==> src/rtl/alu_pkg.sv <==
// Shared definitions for the ALU sequencer: FSM state encodings,
// instruction field positions and a small opcode-extraction helper.
package alu_pkg;

  localparam int INSTR_W  = 8;
  localparam int OPCODE_W = 3;
  localparam int STATE_W  = 3;

  typedef logic [STATE_W-1:0] state_t;

  // FSM state encodings
  localparam state_t ST_IDLE     = 3'd0;
  localparam state_t ST_DECODE   = 3'd1;
  localparam state_t ST_EXEC     = 3'd2;
  localparam state_t ST_WAIT_ALU = 3'd3;
  localparam state_t ST_WB       = 3'd4;
  localparam state_t ST_WAIT_WB  = 3'd5;

  // Instruction field positions
  localparam int OP_MSB    = 7;
  localparam int OP_LSB    = 5;
  localparam int DST_BIT   = 4;
  localparam int SRC_A_BIT = 3;
  localparam int SRC_B_BIT = 2;

  function automatic logic [OPCODE_W-1:0] get_opcode(input logic [INSTR_W-1:0] instr);
    return instr[OP_MSB:OP_LSB];
  endfunction

endpackage

==> src/rtl/alu_sequencer.sv <==
// ALU sequencer: accepts one instruction at a time, drives the register
// bank operand read, starts the ALU, issues the write-back and counts
// completed instructions.
// Optional feature macro: ALU_TIMEOUT_EN (bounded wait for alu_done with
// a sticky err flag; when undefined err is tied low and the wait is unbounded).
module alu_sequencer
  import alu_pkg::*;
#(
  parameter int READ_LAT = 2,
  parameter int TIMEOUT  = 15
) (
  input  logic                clk,
  input  logic                reset,
  input  logic [INSTR_W-1:0]  instr_in,
  input  logic                instr_valid,
  output logic                instr_ready,
  output logic [INSTR_W-1:0]  bank_instr,
  output logic                bank_init,
  output logic                bank_rd,
  input  logic                bank_done,
  output logic [OPCODE_W-1:0] alu_op,
  output logic                alu_init,
  input  logic                alu_done,
  output logic                busy,
  output logic                err,
  output logic [7:0]          op_count
);

  localparam logic [2:0] LAT_INIT = 3'(READ_LAT);

  state_t     state;
  logic [2:0] lat_cnt;
  logic       timeout_hit;

`ifdef ALU_TIMEOUT_EN
  localparam int TW = (TIMEOUT < 2) ? 1 : $clog2(TIMEOUT + 1);

  logic [TW-1:0] wait_cnt;

  // The wait is abandoned in the last allowed WAIT_ALU cycle if the ALU is still silent
  assign timeout_hit = (state == ST_WAIT_ALU) && !alu_done && (wait_cnt == TW'(TIMEOUT - 1));

  // Count cycles spent in WAIT_ALU; restart from zero whenever outside it
  always_ff @(posedge clk or negedge reset) begin
    if (!reset) begin
      wait_cnt <= '0;
    end else if (state == ST_WAIT_ALU) begin
      wait_cnt <= wait_cnt + TW'(1);
    end else begin
      wait_cnt <= '0;
    end
  end

  // Sticky error flag, only cleared by reset
  always_ff @(posedge clk or negedge reset) begin
    if (!reset) begin
      err <= 1'b0;
    end else if (timeout_hit) begin
      err <= 1'b1;
    end
  end
`else
  assign timeout_hit = 1'b0;
  assign err         = 1'b0;
`endif

  // Main sequencing FSM with instruction latch, read-latency counter and op counter
  always_ff @(posedge clk or negedge reset) begin
    if (!reset) begin
      state      <= ST_IDLE;
      bank_instr <= '0;
      lat_cnt    <= '0;
      op_count   <= '0;
    end else begin
      case (state)
        ST_IDLE: begin
          if (instr_valid) begin
            bank_instr <= instr_in;
            lat_cnt    <= LAT_INIT;
            state      <= ST_DECODE;
          end
        end
        ST_DECODE: begin
          if (lat_cnt == 3'd1) begin
            state <= ST_EXEC;
          end else begin
            lat_cnt <= lat_cnt - 3'd1;
          end
        end
        ST_EXEC: begin
          state <= alu_done ? ST_WB : ST_WAIT_ALU;
        end
        ST_WAIT_ALU: begin
          if (alu_done) begin
            state <= ST_WB;
          end else if (timeout_hit) begin
            state <= ST_IDLE;
          end
        end
        ST_WB: begin
          state <= ST_WAIT_WB;
        end
        ST_WAIT_WB: begin
          if (bank_done) begin
            op_count <= op_count + 8'd1;
            state    <= ST_IDLE;
          end
        end
        default: begin
          state <= ST_IDLE;
        end
      endcase
    end
  end

  // Strobes and status are decoded purely from the current state
  always_comb begin
    instr_ready = 1'b0;
    bank_init   = 1'b0;
    alu_init    = 1'b0;
    bank_rd     = 1'b0;
    busy        = 1'b1;
    case (state)
      ST_IDLE: begin
        instr_ready = 1'b1;
        busy        = 1'b0;
      end
      ST_DECODE: bank_init = 1'b1;
      ST_EXEC:   alu_init  = 1'b1;
      ST_WB:     bank_rd   = 1'b1;
      default: ;
    endcase
  end

  assign alu_op = get_opcode(bank_instr);

endmodule

==> config.mk <==
export PLATFORM = asap7
export DESIGN_NAME = alu_sequencer
export DESIGN_NICKNAME = d
export VERILOG_FILES = /design/src/rtl/alu_pkg.sv /design/src/rtl/alu_sequencer.sv
export SDC_FILE = /design/constraint.sdc
export NUM_CORES = 1
export LEC_CHECK = 0
export BUFFER_PORTS_ARGS = -buffer_cell BUFx2_ASAP7_75t_R
export CAP_MARGIN = 0
export CELL_PAD_IN_SITES_DETAIL_PLACEMENT = 0
export CELL_PAD_IN_SITES_GLOBAL_PLACEMENT = 1
export CORE_MARGIN = 0.5
export CORE_UTILIZATION = 44
export CORNER = TC
export DETAILED_ROUTE_END_ITERATION = 16
export GPL_ROUTABILITY_DRIVEN = 0
export PLACE_DENSITY = 0.93
export SYNTH_ARGS = -nofsm -noshare
export SYNTH_HDL_FRONTEND = slang
export SYNTH_SLANG_ARGS = --single-unit
==> constraint.sdc <==
# times in ps, capacitances in fF
create_clock -name clk -period 360 [get_ports clk]
set_clock_uncertainty 10 [all_clocks]
set_input_delay 18 -clock clk [delete_from_list [all_inputs] [get_ports clk]]
set_output_delay 18 -clock clk [all_outputs]
set_load 3 [all_outputs]
==> flow_summary.toml, run 1 <==
[logic_synthesis]
syn-cell-area_um2 = 17.0
synthAdderAreaFrac_pct = 0
ys_types = 31
yosys.area_share.simple_pct = 17.7
synth_area_leader_cell = "DFFASRHQNx1"
ys_seq_area_share_pct = 49.1
ys_ff_latch = 22
avgSynthCellArea_um2 = 0.149
synth_xor_area_share_pct = 7.65
synth-compound-area-share_pct = 12.1
syn_inst = 114
synth_comb_area_leader = "simple AND/OR/NAND/NOR gates"
synth_top_area_share_pct = 49.1
yosys_warnings = 1
yosys-top-cells-area = "DFFASRHQNx1 49%, NOR2x1 5.7%, XNOR2x2 5.7%"

[final_layout]
antennaDiodeCount = 0
final_area_um2 = 22.7
syn_to_final_growth_pct = 33.7
drive_gt1_share_pct = 47.9
mostFrequentLayoutCells = "62 x BUFx2, 22 x DFFASRHQNx1, 22 x TIEHIx1"
nets = 202
layout_commonest_cell = "BUFx2"

[timing]
rsz0062_at_grt = "no"
max_slew_margin_pct = 71.4
fmax_mhz = 3370
tns_ps = 0
hold_viol_final = 0
post-route-period-util_pct = 82.4
whs_ps = 4.04
period_needed_ps = 297
final_max_slew_viol_count = 0
setup_viol = 0
worst_pin_slew_ps = 91.4
final.setup.worst_slack_ps = 63.3

[clock_tree]
clockRootBuffer = "BUFx2"
post-cts-setup-buffers = 0
cts_buffers = 3
tritoncts = "built"
worstSkewPairLatency_ps = 47
clock-sinks = 22
htreeDepth = 1
cts.clk_slew.worst_paths_ps = 36
cts_buffer_depth = 2
cts_resized = 0

[detailed_routing]
drc_errors = 0
wl_m2_um = 93
top_layer_used = "M5"
wl_m4_um = 24
wl_um = 260
viasPerCell = 5.15
firstDrtPassIters = 2
vias = 1194
dr.first_iter.drc_count = 18
wl_per_cell_um = 1.12
wl_m3_um = 124
antenna_left = 0

[critical_path]
crit_type = "reg2reg"
critPathLaunch = "state[1]"
cp.required_ps = 386
cp-end-kind = "register"
critical_path_peak_fanout = 11
cp.arrival_ps = 322
startpoint_type = "register"
rr_startpoint = "state[1]"

[floorplan]
start_util_pct = 46.4
core_area_um2 = 36.6
core.rowCount = 22
chipHeight_um = 7.21
dieWidth_um = 7.21
die_area_um2 = 52.0
ios = 38

[power]
p_sw_uw = 171
p_per_area_mw_per_mm2 = 18700
peakVddDrop_mv = 4.67
power_frac_clock_pct = 9.1
p_sw_share_pct = 40.4
power.leakage_uw = 0.0143
p_int_uw = 253
p_seq_share_pct = 37.0
p_comb_share_pct = 53.8

[placement]
port_buffers = 36
dp_hpwl_um = 191
place_area_um2 = 20.6
dp_slack_ps = 66.8

[global_routing]
grt_usage_pct = 7.16
grt_pass1_vias = 1187
grt.overflow.total = 0
grt_max_degree = 23
grt_pass1_wl_um = 470

[hold_path]
min-delay-start = "alu_done"
min-delay-path-class = "in2reg"

[flow_run]
max_cap_violations = 0

[status]
run_status = "completed"
==> metal layers <==
metal  vias to the layer above  GRT usage (%)
M7                           -              0
M6                           0              0
M5                           0           4.05
M4                          21          0.995
M3                          78           14.4
M2                         615           15.9
M1                         480              -
==> per-stage QoR <==
stage | utilization (%) | cells | total power, uW
floorplan | - | 135 | 350
global placement | 56.4 | 205 | 381
detailed placement | 56.4 | 205 | 384
CTS | 62.0 | 232 | 426
global route | 62.0 | 232 | 440
finish | 62.0 | 232 | 424
==> final timing paths <==
kind | endpoint | slack (ps) | depth (start not counted)
max | op_count[6] | 63 | 4
min reg2reg | op_count[7] | 53 | 2
min | state[1] | 4 | 4
max reg2reg | op_count[6] | 63 | 4
min in group asynchronous | state[1] | 13 | 4
max in group asynchronous | bank_instr[2] | 300 | 4
==> kinds of logic (layout without fill, tap and decap cells) <==
group / Yosys count / count (layout)
compound gates: 19 / 19
other cells: 2 / 23
xor+xnor: 8 / 8
simple gates: 32 / 32
buf+inv: 31 / 84
flops: 22 / 22
==> synthesized netlist by cell type <==
| master | n |
|---|---|
| TIEHIx1 | 1 |
| AND4x1 | 2 |
| OR4x1 | 1 |
| BUFx2 | 7 |
| OA22x2 | 1 |
| INVx1 | 19 |
| OR2x2 | 1 |
| AND5x1 | 1 |
| AND2x2 | 2 |
| NAND2x1 | 2 |
| AOI21x1 | 1 |
| AO21x2 | 8 |
| XNOR2x2 | 6 |
| INVx4 | 2 |
| DFFASRHQNx1 | 22 |
| XNOR2x1 | 1 |
| OR3x1 | 3 |
| OA21x2 | 3 |
| OR5x1 | 2 |
| AND3x1 | 5 |
| BUFx6f | 1 |
| XOR2x2 | 1 |
| OAI21x1 | 2 |
| NOR2x1 | 11 |
| AO221x1 | 1 |
| AND2x4 | 1 |
| OR3x2 | 1 |
| OA211x2 | 1 |
| TIELOx1 | 1 |
| AO21x1 | 2 |
| BUFx12f | 2 |
==> power groups by stage <==
stage                     Sequential (uW)  Combinational [uW]  Clock (uW)
final                                 157                 228        38.8
after global routing                  160                 239        41.4
after CTS                             157                 229        39.8
after detailed placement              159                 225           0
after global placement                159                 223           0
after floorplan                       150                 200           0
==> state kept, by name, summed over array words and instances (netlist names) <==
| signal | flops |
|---|---|
| bank_instr | 8 |
| lat_cnt | 3 |
| op_count | 8 |
| state | 3 |
==> worst max-delay path: stages, from the launching register on <==
cell         delay, ps
DFFASRHQNx1         95
INVx1               31
OR5x1               72
OR4x1               46
XNOR2x2             30
==> layout make-up <==
cell class | instances | area, um^2
timing repair buffer | 59 | 4.30
clock buffer | 4 | 0.394
tie | 23 | 1.01
inverter | 21 | 1.01
multi-input combinational | 59 | 6.36
fill | 201 | 13.9
tap | 44 | 1.28
sequential | 22 | 8.34
==> repair_timing <==
action	CTS	global route
hold buffers	23	0
hold endpoints to repair	36	0
endpoints found under the setup margin	0	0
No activity file was read; power rests on OpenSTA's default activity.
==> inputs of run 2 (changes only) <==
--- a/config.mk
+++ b/config.mk
@@ -10,11 +10,11 @@
 export CELL_PAD_IN_SITES_DETAIL_PLACEMENT = 0
 export CELL_PAD_IN_SITES_GLOBAL_PLACEMENT = 1
 export CORE_MARGIN = 0.5
-export CORE_UTILIZATION = 44
+export CORE_UTILIZATION = 41
 export CORNER = TC
 export DETAILED_ROUTE_END_ITERATION = 16
 export GPL_ROUTABILITY_DRIVEN = 0
-export PLACE_DENSITY = 0.93
+export PLACE_DENSITY = 0.88
 export SYNTH_ARGS = -nofsm -noshare
 export SYNTH_HDL_FRONTEND = slang
 export SYNTH_SLANG_ARGS = --single-unit
==> constraint.sdc (replaced) <==
# times in ps, capacitances in fF
create_clock -name clk -period 290 [get_ports clk]
set_clock_uncertainty 10 [all_clocks]
set_input_delay 14.5 -clock clk [delete_from_list [all_inputs] [get_ports clk]]
set_output_delay 14.5 -clock clk [all_outputs]
set_load 3 [all_outputs]
==> run 2 against run 1 <==
  * Total power grew 23%
  * Die area grew 6.3%
  * Utilization decreased by 4.2 points
  * Worst hold slack worse by 0.57 ps
==> flow_summary.toml, run 2 (synthesis gave the netlist of run 1 again) <==
[final_layout]
syn_to_final_growth_pct = 34.9
layout_commonest_cell = "BUFx2"
regArea_um2 = 8.34
fin_util_pct = 57.8
drive_gt1_share_pct = 48.7
antennaDiodeCount = 0
multi_input_area_um2 = 6.36
nets = 205
nFillCells = 212
mostFrequentLayoutCells = "63 x BUFx2, 22 x DFFASRHQNx1, 22 x TIEHIx1"
top_regs = "bank_instr (8), op_count (8)"

[floorplan]
start_util_pct = 42.9
die_area_um2 = 55.2
dieWidth_um = 7.43
ios = 38
core_area_um2 = 39.6
chipHeight_um = 7.43
core.rowCount = 23

[timing]
final.setup.worst_slack_ps = 25.9
rsz0062_at_grt = "no"
worst_pin_slew_ps = 93.6
fmax_mhz = 3790
max_slew_margin_pct = 70.8
hold_viol_final = 0
setup_viol = 0
post-route-period-util_pct = 91.1
final_max_slew_viol_count = 0
tns_ps = 0
period_needed_ps = 264

[detailed_routing]
viasPerCell = 5.14
firstDrtPassIters = 2
dr.first_iter.drc_count = 31
vias = 1217
drc_errors = 0
antenna_left = 0
wl_um = 291
wl_per_cell_um = 1.23

[critical_path]
critPathCapture = "instr_ready"
cp.required_ps = 266
cp-end-kind = "primary output"
critPathLaunch = "state[0]"
startpoint_type = "register"
rr_startpoint = "state[0]"
crit_type = "reg2out"
rrSetupSlack_ps = 29
cp.arrival_ps = 240
ff2ff_path_depth = 5
critical_path_peak_fanout = 6
timing.rr.end = "bank_instr[1]"

[clock_tree]
cts_buffers = 3
htreeDepth = 1
cts_buffer_depth = 2
tritoncts = "built"
clock-sinks = 22
post-cts-setup-buffers = 0
worstSkewPairLatency_ps = 49
clockRootBuffer = "BUFx2"
cts.clk_slew.worst_paths_ps = 37
cts_resized = 0
cts_hold_buf = 24

[flow_run]
max_cap_violations = 0

[global_routing]
m3_usage_pct = 15.0
gr-max-usage-layer = "M3"
global_route.usage.m4_pct = 1.62
grt.overflow.total = 0
grt_max_degree = 23
grt_pass1_vias = 1281
grt_pass1_wl_um = 518
grt_usage_pct = 7.14
m2_usage_pct = 14.0

[power]
power.leakage_uw = 0.0145
peakVddDrop_mv = 5.92
p_per_area_mw_per_mm2 = 22900

[placement]
port_buffers = 36
dp_slack_ps = 35.7
dp_hpwl_um = 207

[status]
run_status = "completed"

[hold_path]
min_path_cells = 4
min-delay-path-class = "in2reg"
## run 2: cell types whose count changed in the layout (fill, tap and decap cells not counted)
cell | before | now
BUFx3 | 0 | 2
BUFx2 | 62 | 63
INVx3 | 0 | 1
BUFx8 | 1 | 0
## run 2: critical path: stages (launching register included)
cell and delay (ps):
DFFASRHQNx1 79, INVx1 30, OR3x2 48, INVx4 10
BUFx2 23
## run 2: worst min-delay path by stage
stage	from	to	slack [ps]
after floorplan	reset	bank_instr[0]	-17
after global placement	reset	op_count[0]	22
after detailed placement	reset	state[1]	23
after CTS	alu_done	state[2]	1
after global routing	instr_in[1]	bank_instr[1]	1
final	alu_done	state[2]	3
## run 2: final cells by class
cell class	count	share of cell area [%]
Tap cell	46	5.86
Multi-Input combinational cell	59	27.8
Clock buffer	3	0.955
Tie cell	23	4.39
Sequential cell	22	36.4
Clock inverter	1	0.318
Timing Repair Buffer	62	19.9
Inverter	21	4.39
## run 2: per-stage QoR
| stage | hold slack, ps | power [uW] | area, um^2 | cells |
|---|---|---|---|---|
| after floorplan | -16.7 | 435 | 17.9 | 135 |
| after detailed placement | 22.8 | 482 | 20.8 | 209 |
| after global routing | 1.22 | 543 | 22.9 | 237 |
| after global placement | 21.7 | 477 | 20.8 | 209 |
| after CTS | 1.02 | 526 | 22.9 | 237 |
| final | 3.47 | 524 | 22.9 | 237 |
## run 2: power by group
part	total, uW	switching [uW]	internal (uW)
Combinational	294	148	146
Sequential	190	40.8	149
Clock	40.5	28.2	12.2
## run 2: layer usage
metal / wire, um / vias up
M1: - / 485
M6: 0 / 0
M2: 91 / 624
M3: 154 / 76
M4: 21 / 30
M7: 0 / -
M5: 23 / 2
==> inputs of run 3 (changes only) <==
--- a/config.mk
+++ b/config.mk
@@ -9,7 +9,7 @@
 export CAP_MARGIN = 0
 export CELL_PAD_IN_SITES_DETAIL_PLACEMENT = 0
 export CELL_PAD_IN_SITES_GLOBAL_PLACEMENT = 1
-export CORE_MARGIN = 0.5
+export CORE_ASPECT_RATIO = 0.8
 export CORE_UTILIZATION = 41
 export CORNER = TC
 export DETAILED_ROUTE_END_ITERATION = 16
==> run 3 against run 2 <==
  * Flip-flop and latch count is the same
  * Clock-buffer cell count unchanged
  * Global-route usage down 1.9 points
==> flow_summary.toml, run 3 (synthesis gave the netlist of run 1 again) <==
[final_layout]
nFillCells = 231
top_regs = "bank_instr (8), op_count (8)"
nets = 205
antennaDiodeCount = 0
syn_to_final_growth_pct = 34.2
drive_gt1_share_pct = 48.7
mostFrequentLayoutCells = "63 x BUFx2, 22 x DFFASRHQNx1, 22 x TIEHIx1"
layout_commonest_cell = "BUFx2"

[critical_path]
cp.arrival_ps = 239
startpoint_type = "register"
critPathLaunch = "state[0]"
critical_path_peak_fanout = 6
cp-end-kind = "primary output"
ff2ff_path_depth = 5
critPathCapture = "instr_ready"
cp.required_ps = 266
timing.rr.end = "bank_instr[7]"
rr_startpoint = "state[0]"
rrSetupSlack_ps = 29
crit_type = "reg2out"

[detailed_routing]
wl_um = 295
antenna_left = 0
dr.first_iter.drc_count = 13
viasPerCell = 5.34
wl_per_cell_um = 1.27
vias = 1244
drc_errors = 0
firstDrtPassIters = 3

[placement]
port_buffers = 36
dp_hpwl_um = 223
dp_slack_ps = 34.0

[global_routing]
grt_pass1_vias = 1167
grt.overflow.total = 0
grt_usage_pct = 5.28
grt_max_degree = 23
grt_pass1_wl_um = 503

[floorplan]
die_area_um2 = 71.3
start_util_pct = 42.0
ios = 38
dieWidth_um = 9.19
chipHeight_um = 7.75
core.rowCount = 21
core_area_um2 = 40.4

[power]
p_per_area_mw_per_mm2 = 23000
peakVddDrop_mv = 6.54
power.leakage_uw = 0.0145

[clock_tree]
tritoncts = "built"
cts_resized = 0
clockRootBuffer = "BUFx2"
cts_buffer_depth = 2
cts_buffers = 3
htreeDepth = 1
clock-sinks = 22
cts.clk_slew.worst_paths_ps = 37
post-cts-setup-buffers = 0
worstSkewPairLatency_ps = 48

[timing]
worst_pin_slew_ps = 94.9
max_slew_margin_pct = 70.3
post-route-period-util_pct = 90.8
whs_ps = 4.71
final_max_slew_viol_count = 0
fmax_mhz = 3800
rsz0062_at_grt = "no"
tns_ps = 0
setup_viol = 0
final.setup.worst_slack_ps = 26.8
hold_viol_final = 0
period_needed_ps = 263

[status]
run_status = "completed"

[flow_run]
max_cap_violations = 0

[hold_path]
min-delay-path-class = "in2reg"
-- run 3: worst min-delay path by stage --
| stage | slack, ps | cells after the start | endpoint | start |
|---|---|---|---|---|
| global placement | 22 | 1 | bank_instr[4] | reset |
| floorplan | -17 | 0 | bank_instr[0] | reset |
| global route | 3 | 4 | state[2] | alu_done |
| detailed placement | 23 | 1 | bank_instr[2] | reset |
| CTS | 2 | 4 | state[2] | alu_done |
| finish | 5 | 4 | state[2] | alu_done |
-- run 3: final cells by class --
type,instances,area (um^2),area share [%]
clock buffers,3,0.219,0.960
clock inverters,1,0.0729,0.320
inverters,21,1.01,4.42
multi-input cells,59,6.36,27.9
flip-flops and latches,22,8.34,36.6
well taps,42,1.22,5.38
tie cells,23,1.01,4.42
repair buffers,62,4.55,20.0
-- run 3: where the power goes --
| part | leakage, uW | switching [uW] | internal [uW] |
|---|---|---|---|
| sequential | 0.00383 | 41.1 | 149 |
| combinational | 0.0104 | 147 | 146 |
| clock | 0.000281 | 27.3 | 12.2 |
| total | 0.0145 | 216 | 307 |
-- run 3: layer usage --
metal  up-vias  wire length, um  global-route usage, %
M3          80              145                   10.4
M2         660              111                   11.9
M7           -                0                      0
M1         485                -                      -
M4          19               25                   2.02
M5           0               13                   1.55
M6           0                0                      0
-- run 3: critical path, stage by stage (launching register included) --
cell	delay [ps]
DFFASRHQNx1	79
INVx1	29
OR3x2	48
INVx4	10
BUFx2	23
-- run 3: metrics by stage --
step	total power [uW]	instances	instance area, um^2	utilization (%)
finish	523	233	22.8	56.3
global route	544	233	22.8	56.3
CTS	527	233	22.8	56.3
detailed placement	483	205	20.7	51.3
global placement	478	205	20.7	51.3
floorplan	435	135	17.9	-
-- run 3: timing repair --
item | 4_1_cts | 5_1_grt
endpoints found under the hold margin | 36 | 0
setup endpoints to repair | 0 | 0
hold buffers | 24 | 0
